==> src/rtl/fp_cmp_pkg.sv <==
// Shared op encoding, metadata/result records and result-formation helper
// for the floating-point compare issue stage.
package fp_cmp_pkg;

  localparam int FP_CMP_TAG_WIDTH = 8;

  localparam logic [1:0] FP_CMP_LT  = 2'b00;
  localparam logic [1:0] FP_CMP_GT  = 2'b01;
  localparam logic [1:0] FP_CMP_MIN = 2'b10;
  localparam logic [1:0] FP_CMP_MAX = 2'b11;

  typedef struct packed {
    logic [1:0]                  op;
    logic [31:0]                 a;
    logic [31:0]                 b;
    logic [FP_CMP_TAG_WIDTH-1:0] tag;
  } fp_cmp_meta_t;

  typedef struct packed {
    logic [31:0]                 data;
    logic [FP_CMP_TAG_WIDTH-1:0] tag;
  } fp_cmp_res_t;

  // GT already had its operands swapped at issue, so it reads cmp_lt like LT.
  function automatic fp_cmp_res_t fp_cmp_form(input fp_cmp_meta_t m, input logic lt);
    fp_cmp_res_t r;
    r.tag = m.tag;
    case (m.op)
      FP_CMP_MIN: r.data = lt ? m.a : m.b;
      FP_CMP_MAX: r.data = lt ? m.b : m.a;
      default:    r.data = {31'b0, lt};
    endcase
    return r;
  endfunction

endpackage

==> src/rtl/fp_resp_fifo.sv <==
// Synchronous result FIFO with registered full/empty derived from wrap-bit
// pointers. A write while full is accepted only alongside a pop.
module fp_resp_fifo #(
  parameter int WIDTH = 40,
  parameter int DEPTH = 4
) (
  input  logic             clk,
  input  logic             areset,
  input  logic             wr_en,
  input  logic [WIDTH-1:0] wr_data,
  input  logic             rd_en,
  output logic [WIDTH-1:0] rd_data,
  output logic             empty
);

  localparam int AW = $clog2(DEPTH);

  logic [WIDTH-1:0] mem [DEPTH];
  logic [AW:0]      wr_ptr, rd_ptr, wr_ptr_n, rd_ptr_n;
  logic             full;
  logic             do_wr, do_rd;

  assign do_rd    = rd_en && !empty;
  assign do_wr    = wr_en && (!full || do_rd);
  assign wr_ptr_n = wr_ptr + {{AW{1'b0}}, do_wr};
  assign rd_ptr_n = rd_ptr + {{AW{1'b0}}, do_rd};
  assign rd_data  = mem[rd_ptr[AW-1:0]];

  always_ff @(posedge clk) begin
    if (areset) begin
      wr_ptr <= '0;
      rd_ptr <= '0;
      empty  <= 1'b1;
      full   <= 1'b0;
    end else begin
      wr_ptr <= wr_ptr_n;
      rd_ptr <= rd_ptr_n;
      empty  <= (wr_ptr_n == rd_ptr_n);
      full   <= (wr_ptr_n[AW] != rd_ptr_n[AW]) &&
                (wr_ptr_n[AW-1:0] == rd_ptr_n[AW-1:0]);
    end
  end

  // When full, the write slot equals the slot being popped this cycle.
  always_ff @(posedge clk) begin
    if (do_wr) mem[wr_ptr[AW-1:0]] <= wr_data;
  end

endmodule

==> src/rtl/fp_compare_issue.sv <==
// Issue/response stage around an external fixed-latency FP less-than unit:
// operand steering, metadata pipeline, credit-limited admission, result FIFO.
module fp_compare_issue
  import fp_cmp_pkg::*;
#(
  parameter int LATENCY   = 2,
  parameter int TAG_WIDTH = 8,
  parameter int DEPTH     = 4
) (
  input  logic                 clk,
  input  logic                 areset,
  input  logic                 in_valid,
  output logic                 in_ready,
  input  logic [1:0]           in_op,
  input  logic [31:0]          in_a,
  input  logic [31:0]          in_b,
  input  logic [TAG_WIDTH-1:0] in_tag,
  output logic [31:0]          cmp_a,
  output logic [31:0]          cmp_b,
  input  logic                 cmp_lt,
  output logic                 out_valid,
  input  logic                 out_ready,
  output logic [31:0]          out_data,
  output logic [TAG_WIDTH-1:0] out_tag
);

  localparam int CW = $clog2(DEPTH) + 1;
  localparam logic [CW-1:0] DEPTH_C = CW'(DEPTH);

  if (TAG_WIDTH != FP_CMP_TAG_WIDTH) begin : g_bad_tag
    $error("fp_compare_issue: TAG_WIDTH must equal FP_CMP_TAG_WIDTH");
  end
  if (DEPTH < LATENCY + 2 || (DEPTH & (DEPTH - 1)) != 0) begin : g_bad_depth
    $error("fp_compare_issue: DEPTH must be a power of two >= LATENCY+2");
  end

  logic              accept, pop;
  logic [CW-1:0]     inflight;
  logic              fifo_empty;
  logic [LATENCY-1:0] pipe_vld;
  fp_cmp_meta_t      pipe_meta [LATENCY];
  fp_cmp_meta_t      in_meta;
  fp_cmp_res_t       res_in, res_out;

  assign in_ready = !areset && (inflight < DEPTH_C);
  assign accept   = in_valid && in_ready;
  assign pop      = out_valid && out_ready;

  // The comparator always computes cmp_a < cmp_b, so GT swaps the operands.
  assign cmp_a = (in_op == FP_CMP_GT) ? in_b : in_a;
  assign cmp_b = (in_op == FP_CMP_GT) ? in_a : in_b;

  assign in_meta = '{op: in_op, a: in_a, b: in_b, tag: in_tag};

  always_ff @(posedge clk) begin
    if (areset) begin
      pipe_vld <= '0;
    end else begin
      pipe_vld[0] <= accept;
      for (int i = 1; i < LATENCY; i++) pipe_vld[i] <= pipe_vld[i-1];
    end
  end

  always_ff @(posedge clk) begin
    if (accept) pipe_meta[0] <= in_meta;
    for (int i = 1; i < LATENCY; i++) pipe_meta[i] <= pipe_meta[i-1];
  end

  always_ff @(posedge clk) begin
    if (areset) begin
      inflight <= '0;
    end else begin
      case ({accept, pop})
        2'b10:   inflight <= inflight + 1'b1;
        2'b01:   inflight <= inflight - 1'b1;
        default: inflight <= inflight;
      endcase
    end
  end

  assign res_in = fp_cmp_form(pipe_meta[LATENCY-1], cmp_lt);

  fp_resp_fifo #(
    .WIDTH($bits(fp_cmp_res_t)),
    .DEPTH(DEPTH)
  ) u_fifo (
    .clk     (clk),
    .areset  (areset),
    .wr_en   (pipe_vld[LATENCY-1]),
    .wr_data (res_in),
    .rd_en   (out_ready),
    .rd_data (res_out),
    .empty   (fifo_empty)
  );

  assign out_valid = !fifo_empty;
  assign out_data  = res_out.data;
  assign out_tag   = res_out.tag;

endmodule

==> config.mk <==
export PLATFORM = asap7
export DESIGN_NAME = fp_compare_issue
export DESIGN_NICKNAME = d
export VERILOG_FILES = /design/src/rtl/fp_cmp_pkg.sv /design/src/rtl/fp_resp_fifo.sv /design/src/rtl/fp_compare_issue.sv
export SDC_FILE = /design/constraint.sdc
export NUM_CORES = 1
export LEC_CHECK = 0
export CAP_MARGIN = 10
export CORE_MARGIN = 1
export CORE_UTILIZATION = 63
export CORNER = TC
export CTS_CLUSTER_DIAMETER = 15
export CTS_CLUSTER_SIZE = 8
export DETAILED_ROUTE_END_ITERATION = 10
export DONT_BUFFER_PORTS = 1
export GPL_TIMING_DRIVEN = 0
export PLACE_DENSITY = 0.93
export SYNTH_ARGS = -nofsm -noshare
export SYNTH_HDL_FRONTEND = slang
export SYNTH_SLANG_ARGS = --single-unit
==> constraint.sdc <==
# times in ps, capacitances in fF
create_clock -name clk -period 400 [get_ports clk]
set_input_delay 60 -clock clk [delete_from_list [all_inputs] [get_ports clk]]
set_output_delay 60 -clock clk [all_outputs]
set_load 1 [all_outputs]
**After elaboration in Yosys (flattened, before gate mapping)**

Memories as Yosys holds them, arrays and structs flattened. A register that Yosys moved wholly into a read port is not among the register bits.
Cells that the tools add are included.

- Mux-type cells: 11
- Eq/ne operators: 8
- Reduce and logical (&&, ||, !) cells: 10
- Add/sub/neg operators: 4
- Order comparisons: 1

Operator list:

| cell | count |
|---|---|
| $mux 32 | 4 |
| $pmux 32 s2 | 1 |
| $add 3x1->3 | 2 |
| $eq 2x2->1 const B | 3 |
| $pmux 3 s2 | 1 |
| $logic_and 1x1->1 | 5 |
| $eq 2x1->1 const B | 2 |
| $mux 1 | 4 |
| $add 3x1->3 const B | 1 |
| $eq 3x3->1 | 1 |
| $logic_not 1->1 | 3 |
| $lt 3x3->1 const B | 1 |
| $sub 3x1->3 const B | 1 |
| $eq 2x2->1 | 1 |
| $mux 2 | 1 |
| $reduce_bool 2->1 | 1 |
| $logic_or 1x1->1 | 1 |
| $ne 1x1->1 | 1 |

- Memories: 2
- Input bits: 79
- Output and inout bits: 106
- Bits in registers: 13
- Memory bits (writable): 308

Memories:

| memory | words | bits a word | rd ports | clocked after memory_dff | wr ports | RTL line | text |
|---|---|---|---|---|---|---|---|
| u_fifo.mem | 4 | 40 | 1 | 1 | 1 | fp_resp_fifo.sv:18 | `logic [WIDTH-1:0] mem [DEPTH];` |
| pipe_meta | 2 | 74 | 2 | 0 | 2 | fp_compare_issue.sv:41 | `fp_cmp_meta_t pipe_meta [LATENCY];` |

**Longest topological paths before layout**

Gate-level depths: netlist of the first run.

- Depth after elaboration: 7
- Gate-level depth with buffers: 11

**Cells and area by module**

A second synthesis of the first run with hierarchy kept.

- Cell total of the unflattened synthesis: 1542
- Area total of the unflattened synthesis: 197.399 um^2

By module, submodules not included:

| module | area an instance (um^2) | instances | cells an instance |
|---|---|---|---|
| fp_resp_fifo | 108.490 | 1 | 876 |
| fp_compare_issue | 88.909 | 1 | 666 |

**Worst setup path before layout of the first run**

OpenSTA, ideal clock, no wires.

- Kind: input to register
- Start point: input port areset
- End point: register inflight[2]
- Buffers on the path: 3
- Stages on the path: 11
- Setup slack: 73.1 ps
- Setup time: 17.6 ps
- Required time: 382.4 ps
- Data arrival time: 309.3 ps
- Cell sequence: BUFx6f > INVx3 > NAND3x2 > BUFx2 > BUFx2 > AND2x2 > FAx1 > INVx1 > AND3x1 > OA21x2 > OA21x2

- Cells in the longest elaborated chain, start to end: 5
- Elaborated cells between the ends (all ways): 7

RTL lines:

| what | RTL line | text |
|---|---|---|
| start, declared | fp_compare_issue.sv:11 | `input logic areset,` |
| $logic_not 1->1 | fp_compare_issue.sv:45 | `assign in_ready = !areset && (inflight < DEPTH_C);` |
| $logic_and 1x1->1 | fp_compare_issue.sv:45 |  |
| $logic_and 1x1->1 | fp_compare_issue.sv:46 | `assign accept = in_valid && in_ready;` |
| $eq 2x1->1 / $eq 2x2->1 (equally long branches) | fp_compare_issue.sv:73 | `case ({accept, pop})` |
| $pmux 3 s2 / $reduce_bool 2->1 (equally long branches) | n/a |  |
| end signal, assigned | fp_compare_issue.sv:74 | `2'b10: inflight <= inflight + 1'b1;` |
| end signal, assigned | fp_compare_issue.sv:75 | `2'b01: inflight <= inflight - 1'b1;` |
| end signal, assigned | fp_compare_issue.sv:76 | `default: inflight <= inflight;` |
| end, declared | fp_compare_issue.sv:38 | `logic [CW-1:0] inflight;` |

Several ways; a longest one is shown, not always the timed one.
A chain may end at the register's enable or synchronous reset.

==> results of run 1 <==
layout make-up:
| cell class | instances | area share (%) |
|---|---|---|
| plain buffers | 110 | 4.075 |
| clock buffers | 48 | 3.575 |
| clock inverters | 3 | 0.3615 |
| inverters | 159 | 3.161 |
| multi-input cells | 926 | 40.03 |
| flip-flops and latches | 321 | 42.20 |
| well taps | 130 | 1.709 |
| repair buffers | 149 | 4.896 |
state kept, by name (all words and copies together) (netlist names):
register / flops
u_fifo.mem: 160
inflight: 3
u_fifo.rd_ptr: 3
pipe_vld: 2
u_fifo.empty: 1
u_fifo.full: 1
u_fifo.wr_ptr: 3
pipe_meta: 148
layout by cell type, fill, tap and decap left out, types with 32 or more instances in the layout:
cell type  instances
AND2x2           181
BUFx8             42
OA211x2           41
AND3x1            86
INVx1            157
NOR2x1            69
DFFHQNx1         321
BUFx2            228
NAND2x1           87
AO21x1           277
AOI211x1          32
OA21x2            51
logic make-up after synthesis:
| logic type | after synthesis | synth area share (%) |
|---|---|---|
| buffers and inverters | 269 | 8.062 |
| AND/OR/NAND/NOR | 447 | 20.03 |
| AO/OA/AOI/OAI | 468 | 23.80 |
| adder cells (fa/ha/maj) | 1 | 0.1029 |
| flip-flops | 321 | 47.18 |
| XOR/XNOR | 10 | 0.8305 |
timing repair:
action                                  CTS  global route
hold endpoints to repair                 84             1
hold buffers                            148             1
gates resized for setup                   0             3
endpoints found under the setup margin    0            28
cell usage after synthesis:
library cell,count
DFFHQNx1,321
AO21x1,277
AND2x2,181
INVx1,157
NAND2x1,87
AND3x1,86
BUFx2,80
NOR2x1,69
OA21x2,51
OA211x2,41
AOI211x1,32
AO21x2,31
AOI21x1,27
BUFx3,21
OR2x2,12
BUFx6f,9
OAI21x1,8
OR3x1,4
XNOR2x2,4
XOR2x2,3
AND4x1,2
INVx3,2
NAND2x2,2
XNOR2x1,2
AND3x2,1
AOI22x1,1
FAx1,1
NAND3x2,1
NOR2x2,1
NOR3x2,1
XOR2x1,1
critical path, stage by stage (launching register included):
cell and delay [ps]:
DFFHQNx1 78, INVx1 33, BUFx2 42, OA211x2 46
AO21x1 29
routing by layer:
layer	GRT usage (%)	vias to the layer above	share of wire [%]
M7	0	-	0
M6	0	0	0
M5	3.158	0	3.8
M4	3.940	186	13
M3	30.76	1214	51
M2	29.05	7469	32
M1	-	5304	-
through the flow:
step           utilization [%]  area (sq um)  std cells  hold WS [ps]
6_report                 71.36         221.8       1846         2.878
3_3_place_gp             65.04         202.2       1646         45.47
2_1_floorplan                -         198.4       1516         44.54
3_5_place_dp             65.04         202.2       1646         45.45
4_1_cts                  71.32         221.7       1845        0.1505
5_1_grt                  71.36         221.8       1846        0.5297
where the power goes:
part	internal, W	switching (W)
sequential	0.00123	0.0000936
clock	0.000383	0.000331
combinational	0.000286	0.000277
worst max path at each step:
stage / startpoint / to / slack [ps]
2_1_floorplan: areset / inflight[2]$_SDFFE_PP0P_ / 73
3_3_place_gp: areset / inflight[2]$_SDFFE_PP0P_ / 42
3_5_place_dp: areset / inflight[2]$_SDFFE_PP0P_ / 37
4_1_cts: u_fifo.rd_ptr[0]$_SDFF_PP0_ / out_data[2] / 1
5_1_grt: u_fifo.rd_ptr[1]$_SDFF_PP0_ / out_data[18] / 1
6_report: u_fifo.rd_ptr[1]$_SDFF_PP0_ / out_data[20] / 8
==> metrics.txt, run 1 <==
# TYPE chip_impl_metric gauge
chip_impl_info{name="post-synth-top-area-cell",value="DFFHQNx1"} 1
chip_impl_metric{name="cp.required",unit="ps"} 340
chip_impl_metric{name="max-clock-path-buffers",unit=""} 3
chip_impl_metric{name="track_usage",unit="%"} 13.84
chip_impl_metric{name="routed_wire_length",unit="mm"} 4.532
chip_impl_info{name="unrepaired_setup_endpoints_after_global_routing",value="no"} 1
chip_impl_metric{name="grt_first_pass_wirelength",unit="mm"} 6.920
chip_impl_metric{name="netlist.area_leader.share",unit="%"} 47.18
chip_impl_metric{name="report.power.total",unit="W"} 0.002603
chip_impl_metric{name="die_height",unit="um"} 19.75
chip_impl_metric{name="finalWeightedCongestion",unit=""} 0.5967
chip_impl_metric{name="sequential_cell_area_fraction_in_the_yosys_report",unit="%"} 47.18
chip_impl_metric{name="post_drt_wl_per_cell",unit="um"} 2.455
chip_impl_metric{name="multi_input_area",unit="sq um"} 88.79
chip_impl_metric{name="leakage",unit="nW"} 206.6
chip_impl_metric{name="floorplan.die.width",unit="um"} 19.75
chip_impl_metric{name="post_synth_num_cell_types",unit=""} 31
chip_impl_metric{name="m2_length",unit="mm"} 1.443
chip_impl_metric{name="count_of_maximum_capacitance_violations",unit=""} 0
chip_impl_metric{name="synth_cells",unit=""} 1516
chip_impl_metric{name="tns",unit="ps"} 0
chip_impl_info{name="hp-class",value="in2reg"} 1
chip_impl_info{name="rr_startpoint",value="inflight[2]$_SDFFE_PP0P_"} 1
chip_impl_metric{name="antenna-diode-count",unit=""} 0
chip_impl_metric{name="port_buffers",unit=""} 0
chip_impl_metric{name="detail_route.vias_per_cell",unit=""} 7.678
chip_impl_metric{name="initial_core_util",unit="%"} 63.82
chip_impl_metric{name="drcViolationCount",unit=""} 0
chip_impl_info{name="cts_tree",value="done"} 1
chip_impl_metric{name="worstMarginPinSlew",unit="ps"} 78.16
chip_impl_metric{name="timing.final.max_slew_violations",unit=""} 0
chip_impl_metric{name="nNetsFinal",unit=""} 1793
chip_impl_metric{name="timing.hold.worst_path_depth",unit=""} 3
chip_impl_metric{name="peakVddDrop",unit="mV"} 3.783
chip_impl_info{name="ys_top_cells_by_area",value="DFFHQNx1, AO21x1, AND2x2"} 1
chip_impl_metric{name="dr.pass1.iters",unit=""} 4
chip_impl_metric{name="globalRoute.totalOverflow",unit=""} 0
chip_impl_metric{name="worst_setup_hold_path_clk_slew",unit="ps"} 14
chip_impl_metric{name="design.portCount",unit=""} 185
chip_impl_metric{name="cts-htree-levels",unit=""} 2
chip_impl_metric{name="worst_ep_arrival_time",unit="ps"} 332
chip_impl_metric{name="drive_above_1_share",unit="%"} 37.35
chip_impl_metric{name="fillCellCount",unit=""} 1284
chip_impl_metric{name="hold_viol",unit=""} 0
chip_impl_metric{name="maximum_number_of_pins_on_one_net_before_global_route_repair",unit=""} 14
chip_impl_info{name="whs_endpoint",value="u_fifo.wr_ptr[1]$_SDFF_PP0_"} 1
chip_impl_metric{name="synth.ff_latch_count",unit=""} 321
chip_impl_metric{name="numCtsBuffers",unit=""} 46
chip_impl_metric{name="ys_warn_count",unit=""} 1
chip_impl_info{name="cts_root_buffer",value="BUFx4"} 1
chip_impl_metric{name="max_clock_freq",unit="GHz"} 2.549
chip_impl_info{name="cp-end-kind",value="output port"} 1
chip_impl_metric{name="coreArea",unit="sq um"} 310.8
chip_impl_metric{name="routed-via-count",unit=""} 14173
chip_impl_metric{name="layout_min_cycle_time",unit="ps"} 392.4
chip_impl_metric{name="register_area",unit="sq um"} 93.60
chip_impl_info{name="setup.worst_path.class",value="reg2out"} 1
chip_impl_metric{name="dp.final_hpwl",unit="mm"} 2.917
chip_impl_metric{name="ff_to_ff_path_depth",unit=""} 9
chip_impl_metric{name="place_ws",unit="ps"} 37.09
chip_impl_metric{name="post-route-worst-setup-slack",unit="ps"} 7.634
chip_impl_metric{name="r2r_slack",unit="ps"} 57
chip_impl_metric{name="dr_wl_m4",unit="um"} 604
chip_impl_metric{name="clock_latency",unit="ps"} 102
chip_impl_metric{name="synth_area",unit="sq um"} 198.4
chip_impl_metric{name="cts_sink_count",unit=""} 321
chip_impl_metric{name="max_slew_margin",unit="%"} 75.58
chip_impl_metric{name="via_count_of_the_first_global_routing_pass",unit=""} 13386
chip_impl_metric{name="drt_iter0_markers",unit=""} 340
chip_impl_metric{name="setup_viol_count_final",unit=""} 0
chip_impl_metric{name="crit_path_max_fanout",unit=""} 10
chip_impl_metric{name="syn2layout_area_growth",unit="%"} 11.82
chip_impl_metric{name="num_rows",unit=""} 65
chip_impl_metric{name="number_of_nets_produced_by_synthesis",unit=""} 1596
chip_impl_metric{name="clock_skew",unit="ps"} 8.390
chip_impl_metric{name="power_density_over_cell_area",unit="nW/um^2"} 11730
chip_impl_metric{name="ant_nets",unit=""} 0
chip_impl_metric{name="m3_length",unit="mm"} 2.311
chip_impl_info{name="outcome",value="finished clean"} 1
chip_impl_info{name="startpoint_of_the_most_critical_hold_path",value="out_ready"} 1
chip_impl_metric{name="dieArea",unit="sq um"} 389.9
chip_impl_info{name="worstSetupStartpointType",value="flip-flop"} 1
chip_impl_metric{name="postCtsSetupBuffers",unit=""} 0
chip_impl_metric{name="layout_worst_path_cycle_share",unit="%"} 98.09
chip_impl_metric{name="avgSynthCellArea",unit="sq um"} 0.1309
chip_impl_info{name="critical_path.reg2reg.endpoint",value="inflight[2]$_SDFFE_PP0P_"} 1
(Power assumes the default switching activity.)
==> run 2, diff against run 1 <==
--- a/config.mk
+++ b/config.mk
@@ -7,14 +7,14 @@
 export LEC_CHECK = 0
 export CAP_MARGIN = 10
 export CORE_MARGIN = 1
-export CORE_UTILIZATION = 63
+export CORE_UTILIZATION = 65
 export CORNER = TC
 export CTS_CLUSTER_DIAMETER = 15
 export CTS_CLUSTER_SIZE = 8
 export DETAILED_ROUTE_END_ITERATION = 10
 export DONT_BUFFER_PORTS = 1
 export GPL_TIMING_DRIVEN = 0
-export PLACE_DENSITY = 0.93
+export PLACE_DENSITY = 0.95
 export SYNTH_ARGS = -nofsm -noshare
 export SYNTH_HDL_FRONTEND = slang
 export SYNTH_SLANG_ARGS = --single-unit
==> constraint.sdc (replaced) <==
# times in ps, capacitances in fF
create_clock -name clk -period 470 [get_ports clk]
set_input_delay 70.5 -clock clk [delete_from_list [all_inputs] [get_ports clk]]
set_output_delay 70.5 -clock clk [all_outputs]
set_load 1 [all_outputs]
==> run 2 against run 1 <==
Compared with the run above: final cell count is 4.1% lower; largest power group unchanged; clock power down 17%; highest routed layer unchanged; wire length fell by 7.4%.
==> metrics.txt, run 2 (same netlist as run 1, synthesis figures left out) <==
# TYPE chip_impl_metric gauge
chip_impl_info{name="outcome",value="finished clean"} 1
chip_impl_metric{name="max_slew_margin",unit="%"} 77.68
chip_impl_metric{name="clock_skew",unit="ps"} 8.351
chip_impl_metric{name="floorplan.die.width",unit="um"} 19.47
chip_impl_metric{name="power_density_over_cell_area",unit="nW/um^2"} 10110
chip_impl_info{name="unrepaired_setup_endpoints_after_global_routing",value="no"} 1
chip_impl_metric{name="grt_util_m2",unit="%"} 28.67
chip_impl_metric{name="post_drt_wl_per_cell",unit="um"} 2.369
chip_impl_metric{name="drcViolationCount",unit=""} 0
chip_impl_metric{name="hold_viol",unit=""} 0
chip_impl_metric{name="report.power.total",unit="W"} 0.002185
chip_impl_info{name="worstSetupStartpointType",value="flip-flop"} 1
chip_impl_metric{name="port_buffers",unit=""} 0
chip_impl_metric{name="design.portCount",unit=""} 185
chip_impl_metric{name="max_clock_freq",unit="GHz"} 2.414
chip_impl_metric{name="dp.final_hpwl",unit="mm"} 2.917
chip_impl_info{name="critical_path.reg2reg.endpoint",value="inflight[2]$_SDFFE_PP0P_"} 1
chip_impl_info{name="startpoint_of_the_most_critical_hold_path",value="in_a[25]"} 1
chip_impl_metric{name="worst_setup_hold_path_clk_slew",unit="ps"} 13
chip_impl_metric{name="maximum_number_of_pins_on_one_net_before_global_route_repair",unit=""} 14
chip_impl_metric{name="clock_latency",unit="ps"} 102
chip_impl_metric{name="coreArea",unit="sq um"} 301.4
chip_impl_metric{name="drt_iter0_markers",unit=""} 329
chip_impl_metric{name="peakVddDrop",unit="mV"} 3.221
chip_impl_info{name="cp-end-kind",value="output port"} 1
chip_impl_metric{name="cts-hold-fix-buffers",unit=""} 76
chip_impl_metric{name="drive_above_1_share",unit="%"} 34.57
chip_impl_info{name="mostFrequentLayoutCells",value="DFFHQNx1, AO21x1, AND2x2, INVx1, BUFx2"} 1
chip_impl_metric{name="ant_nets",unit=""} 0
chip_impl_metric{name="antenna-diode-count",unit=""} 0
chip_impl_metric{name="tns",unit="ps"} 0
chip_impl_metric{name="gr-usage-m3",unit="%"} 28.04
chip_impl_metric{name="leakage",unit="nW"} 198.4
chip_impl_metric{name="syn2layout_area_growth",unit="%"} 8.907
chip_impl_metric{name="cts_sink_count",unit=""} 321
chip_impl_metric{name="crit_path_max_fanout",unit=""} 10
chip_impl_metric{name="post_cts_resize_count",unit=""} 0
chip_impl_metric{name="detail_route.vias_per_cell",unit=""} 7.745
chip_impl_metric{name="layout.cells.non_filler",unit=""} 1771
chip_impl_metric{name="dieArea",unit="sq um"} 379.1
chip_impl_info{name="whs_endpoint",value="pipe_meta[0][65]$_DFFE_PP_"} 1
chip_impl_metric{name="m3_length",unit="mm"} 2.069
chip_impl_metric{name="dr_wl_m4",unit="um"} 599
chip_impl_metric{name="track_usage",unit="%"} 13.18
chip_impl_info{name="grt_most_used_layer",value="M2"} 1
chip_impl_info{name="rr_startpoint",value="inflight[2]$_SDFFE_PP0P_"} 1
chip_impl_info{name="setup.worst_path.class",value="reg2out"} 1
chip_impl_metric{name="initial_core_util",unit="%"} 65.82
chip_impl_metric{name="routed-via-count",unit=""} 13716
chip_impl_metric{name="placed_cells_incl_taps",unit=""} 1644
chip_impl_metric{name="finalWeightedCongestion",unit=""} 0.6035
chip_impl_metric{name="via_count_of_the_first_global_routing_pass",unit=""} 12820
chip_impl_metric{name="cts-htree-levels",unit=""} 2
chip_impl_metric{name="worst_ep_arrival_time",unit="ps"} 344
chip_impl_metric{name="setup_viol_count_final",unit=""} 0
chip_impl_metric{name="r2r_slack",unit="ps"} 125
chip_impl_metric{name="worstMarginPinSlew",unit="ps"} 71.42
chip_impl_metric{name="numCtsBuffers",unit=""} 46
chip_impl_metric{name="nNetsFinal",unit=""} 1720
chip_impl_info{name="hp-class",value="in2reg"} 1
chip_impl_metric{name="grt_first_pass_wirelength",unit="mm"} 6.545
chip_impl_metric{name="layout_worst_path_cycle_share",unit="%"} 88.16
chip_impl_metric{name="global_route.usage.m4",unit="%"} 4.258
chip_impl_metric{name="layout_min_cycle_time",unit="ps"} 414.3
chip_impl_info{name="cts_root_buffer",value="BUFx4"} 1
chip_impl_metric{name="m2_length",unit="mm"} 1.376
chip_impl_metric{name="die_height",unit="um"} 19.47
chip_impl_info{name="layout_commonest_cell",value="DFFHQNx1"} 1
chip_impl_metric{name="timing.hold.worst_path_depth",unit=""} 3
chip_impl_metric{name="max-clock-path-buffers",unit=""} 3
chip_impl_metric{name="finish.utilization",unit="%"} 71.69
chip_impl_metric{name="count_of_maximum_capacitance_violations",unit=""} 0
chip_impl_metric{name="routed_wire_length",unit="mm"} 4.195
chip_impl_metric{name="globalRoute.totalOverflow",unit=""} 0
chip_impl_metric{name="timing.final.max_slew_violations",unit=""} 0
chip_impl_metric{name="dr.pass1.iters",unit=""} 4
chip_impl_metric{name="postCtsSetupBuffers",unit=""} 0
chip_impl_metric{name="largest_register_ff_count",unit=""} 160
chip_impl_metric{name="cp.required",unit="ps"} 400
chip_impl_metric{name="ff_to_ff_path_depth",unit=""} 9
chip_impl_info{name="cts_tree",value="done"} 1
chip_impl_metric{name="num_rows",unit=""} 64
## run 2: cell types whose count changed in the layout (fill, tap and decap cells not counted), sizes merged
cell | previous run | this run
BUF | 307 | 233
INV | 160 | 162
CKINVDC | 2 | 1
## run 2: area by class of cell
type,instances,area (sq um)
multi-input combinational,926,88.79
fill,1218,85.34
sequential,321,93.60
clock buffer,47,7.757
timing repair buffer,76,5.540
tap,128,3.732
buffer,110,8.981
clock inverter,4,0.6415
inverter,159,7.013
## run 2: worst max-delay path, stage by stage (launching register included)
cell,delay [ps]
DFFHQNx1,58
BUFx2,37
BUFx3,34
BUFx3,37
NOR2x1,20
AO21x1,24
AO21x1,24
## run 2: power breakdown
part	internal [W]	switching, W
registers	0.00105	0.0000782
clock network	0.000319	0.000273
logic	0.000236	0.000228
## run 2: worst max path at each step
stage / from / end / slack [ps] / depth (start not counted)
6_report: u_fifo.rd_ptr[0]$_SDFF_PP0_ / out_data[6] / 56 / 6
5_1_grt: u_fifo.rd_ptr[0]$_SDFF_PP0_ / out_data[6] / 46 / 6
4_1_cts: u_fifo.rd_ptr[0]$_SDFF_PP0_ / out_data[6] / 58 / 6
3_5_place_dp: areset / inflight[2]$_SDFFE_PP0P_ / 94 / 11
3_3_place_gp: areset / inflight[2]$_SDFFE_PP0P_ / 102 / 11
2_1_floorplan: areset / inflight[2]$_SDFFE_PP0P_ / 133 / 11
## run 2: through the flow
step | area, sq um | setup slack [ps] | hold WS, ps
after floorplan | 198.4 | 132.6 | 44.54
after global placement | 202.1 | 101.8 | 45.21
after detailed placement | 202.1 | 94.20 | 45.36
after CTS | 216.1 | 58.48 | 3.921
after global routing | 216.1 | 45.69 | 0.2376
final | 216.1 | 55.67 | 6.423
## run 2: per-layer routing
metal  share of wire (%)  vias up
M7                     0        -
M6                     0        0
M5                   3.6        0
M4                    14      191
M3                    49     1224
M2                    33     7141
M1                     -     5160
==> run 3, diff against run 2 <==
--- a/config.mk
+++ b/config.mk
@@ -5,16 +5,16 @@
 export SDC_FILE = /design/constraint.sdc
 export NUM_CORES = 1
 export LEC_CHECK = 0
+export BUFFER_PORTS_ARGS = -buffer_cell BUFx4_ASAP7_75t_R
 export CAP_MARGIN = 10
 export CORE_MARGIN = 1
-export CORE_UTILIZATION = 65
+export CORE_UTILIZATION = 63
 export CORNER = TC
 export CTS_CLUSTER_DIAMETER = 15
-export CTS_CLUSTER_SIZE = 8
 export DETAILED_ROUTE_END_ITERATION = 10
-export DONT_BUFFER_PORTS = 1
 export GPL_TIMING_DRIVEN = 0
 export PLACE_DENSITY = 0.95
+export SLEW_MARGIN = 25
 export SYNTH_ARGS = -nofsm -noshare
 export SYNTH_HDL_FRONTEND = slang
 export SYNTH_SLANG_ARGS = --single-unit
==> run 3 against run 2 <==
Compared with the run above: critical path depth rose by 1; wire length rose by 1.2%; sequential power barely moved; sequential share of layout area fell by 2.7 points; hold slack improved by 13 ps; register-to-register slack improved by 3 ps; combinational power rose by 19%; maximum frequency fell by 3.7%.
==> metrics.txt, run 3 (same netlist as run 1, synthesis figures left out) <==
# TYPE chip_impl_metric gauge
chip_impl_info{name="outcome",value="finished clean"} 1
chip_impl_metric{name="cts_sink_count",unit=""} 321
chip_impl_metric{name="place_ws",unit="ps"} 96.85
chip_impl_metric{name="detail_route.vias_per_cell",unit=""} 7.390
chip_impl_metric{name="leakage",unit="nW"} 217.7
chip_impl_metric{name="max_slew_margin",unit="%"} 76.50
chip_impl_metric{name="crit_path_max_fanout",unit=""} 10
chip_impl_metric{name="nNetsFinal",unit=""} 1820
chip_impl_metric{name="drt_iter0_markers",unit=""} 222
chip_impl_metric{name="die_height",unit="um"} 19.75
chip_impl_metric{name="finalWeightedCongestion",unit=""} 0.5774
chip_impl_metric{name="num_rows",unit=""} 65
chip_impl_metric{name="max-clock-path-buffers",unit=""} 3
chip_impl_metric{name="r2r_slack",unit="ps"} 128
chip_impl_metric{name="placed_cell_area",unit="sq um"} 220.9
chip_impl_metric{name="port_buffers",unit=""} 183
chip_impl_metric{name="fillCellCount",unit=""} 1275
chip_impl_metric{name="post-route-worst-setup-slack",unit="ps"} 39.78
chip_impl_metric{name="dieArea",unit="sq um"} 389.9
chip_impl_metric{name="power_density_over_cell_area",unit="nW/um^2"} 10060
chip_impl_info{name="hp-class",value="in2reg"} 1
chip_impl_metric{name="timing.hold.ws",unit="ps"} 19.59
chip_impl_info{name="cts_root_buffer",value="BUFx4"} 1
chip_impl_metric{name="design.portCount",unit=""} 185
chip_impl_metric{name="post_drt_wl_per_cell",unit="um"} 2.239
chip_impl_metric{name="largest_register_ff_count",unit=""} 160
chip_impl_metric{name="setup_viol_count_final",unit=""} 0
chip_impl_info{name="layout_commonest_cell",value="DFFHQNx1"} 1
chip_impl_metric{name="drive_above_1_share",unit="%"} 39.13
chip_impl_metric{name="report.power.total",unit="W"} 0.002317
chip_impl_metric{name="max_clock_freq",unit="GHz"} 2.324
chip_impl_metric{name="clock_latency",unit="ps"} 95
chip_impl_info{name="mostFrequentLayoutCells",value="DFFHQNx1, AO21x1, BUFx4, AND2x2, INVx1"} 1
chip_impl_info{name="worstSetupStartpointType",value="flip-flop"} 1
chip_impl_metric{name="worstMarginPinSlew",unit="ps"} 75.20
chip_impl_info{name="setup.worst_path.class",value="reg2out"} 1
chip_impl_metric{name="clock_skew",unit="ps"} 6.674
chip_impl_metric{name="peakVddDrop",unit="mV"} 3.326
chip_impl_metric{name="dp.final_hpwl",unit="mm"} 3.045
chip_impl_metric{name="routed-via-count",unit=""} 14012
chip_impl_metric{name="track_usage",unit="%"} 13.11
chip_impl_info{name="cp-end-kind",value="output port"} 1
chip_impl_info{name="grt_most_used_layer",value="M2"} 1
chip_impl_metric{name="numCtsBuffers",unit=""} 37
chip_impl_metric{name="routed_wire_length",unit="mm"} 4.246
chip_impl_metric{name="cp.required",unit="ps"} 400
chip_impl_metric{name="layout_min_cycle_time",unit="ps"} 430.2
chip_impl_metric{name="global_route.usage.m4",unit="%"} 3.900
chip_impl_metric{name="layout_worst_path_cycle_share",unit="%"} 91.54
chip_impl_metric{name="globalRoute.totalOverflow",unit=""} 0
chip_impl_metric{name="maximum_number_of_pins_on_one_net_before_global_route_repair",unit=""} 13
chip_impl_metric{name="cts-htree-levels",unit=""} 2
chip_impl_metric{name="drcViolationCount",unit=""} 0
chip_impl_metric{name="grt_first_pass_wirelength",unit="mm"} 6.631
chip_impl_metric{name="grt_util_m2",unit="%"} 28.64
chip_impl_metric{name="gr-usage-m3",unit="%"} 28.10
chip_impl_metric{name="finalInstanceArea",unit="sq um"} 230.3
chip_impl_metric{name="timing.final.max_slew_violations",unit=""} 0
chip_impl_metric{name="tns",unit="ps"} 0
chip_impl_metric{name="count_of_maximum_capacitance_violations",unit=""} 0
chip_impl_metric{name="worst_setup_hold_path_clk_slew",unit="ps"} 16
chip_impl_metric{name="floorplan.die.width",unit="um"} 19.75
chip_impl_metric{name="syn2layout_area_growth",unit="%"} 16.11
chip_impl_info{name="cts_tree",value="done"} 1
chip_impl_metric{name="via_count_of_the_first_global_routing_pass",unit=""} 13291
chip_impl_metric{name="coreArea",unit="sq um"} 310.8
chip_impl_metric{name="dr.pass1.iters",unit=""} 4
chip_impl_metric{name="worst_ep_arrival_time",unit="ps"} 360
chip_impl_metric{name="initial_core_util",unit="%"} 63.82
chip_impl_metric{name="antenna-diode-count",unit=""} 0
chip_impl_metric{name="ant_nets",unit=""} 0
chip_impl_info{name="unrepaired_setup_endpoints_after_global_routing",value="no"} 1
chip_impl_metric{name="hold_viol",unit=""} 0
-- run 3: cell count changes in the layout (fill, tap and decap cells not counted), sizes merged --
cell     previous run  this run
BUF               233       357
CKINVDC             1         0
-- run 3: final timing paths --
check	from	depth (start not counted)	end
min	areset	4	u_fifo.wr_ptr[1]$_SDFF_PP0_
max	u_fifo.rd_ptr[0]$_SDFF_PP0_	7	out_data[5]
max reg2reg	inflight[2]$_SDFFE_PP0P_	9	inflight[2]$_SDFFE_PP0P_
min reg2reg	pipe_meta[0][25]$_DFFE_PP_	1	pipe_meta[0][99]$_DFF_P_
-- run 3: final cells by class --
cell class	count	area [sq um]	share of cell area [%]
Sequential cell	321	93.60	40.64
Multi-Input combinational cell	926	88.79	38.55
Timing Repair Buffer	185	18.82	8.171
Clock buffer	62	9.127	3.962
Buffer	110	8.981	3.899
Inverter	159	7.013	3.045
Tap cell	130	3.791	1.646
Clock inverter	3	0.2187	0.09494
-- run 3: layer usage --
metal  up-vias  share of wire [%]  wire length, um
M1        5382                  -                -
M2        7374                 33             1399
M3        1085                 50             2121
M4         163                 14              584
M5           4                3.2              137
M6           4                  0                0
M7           -              0.071                3
-- run 3: repair_timing --
item / CTS / global route
endpoints found under the hold margin: 5 / 2
gates resized for setup: 0 / 0
setup buffers: 0 / 0
hold buffers: 1 / 1
setup endpoints to repair: 0 / 0
-- run 3: where the power goes --
| part | internal, W | switching (W) |
|---|---|---|
| registers | 0.00105 | 0.0000791 |
| clock network | 0.000360 | 0.000281 |
| logic | 0.000307 | 0.000244 |
-- run 3: stage by stage --
stage | utilization [%] | std cells
2_1_floorplan | - | 1516
3_5_place_dp | 71.05 | 1829
6_report | 74.10 | 1896
3_3_place_gp | 71.05 | 1829
5_1_grt | 74.10 | 1896
4_1_cts | 74.08 | 1895
-- run 3: worst max-delay path, cell delays in order, from the launching register on --
cell      delay, ps
DFFHQNx1         58
BUFx2            37
BUFx3            34
BUFx3            37
NOR2x1           20
AO21x1           25
AO21x1           21
BUFx4            26
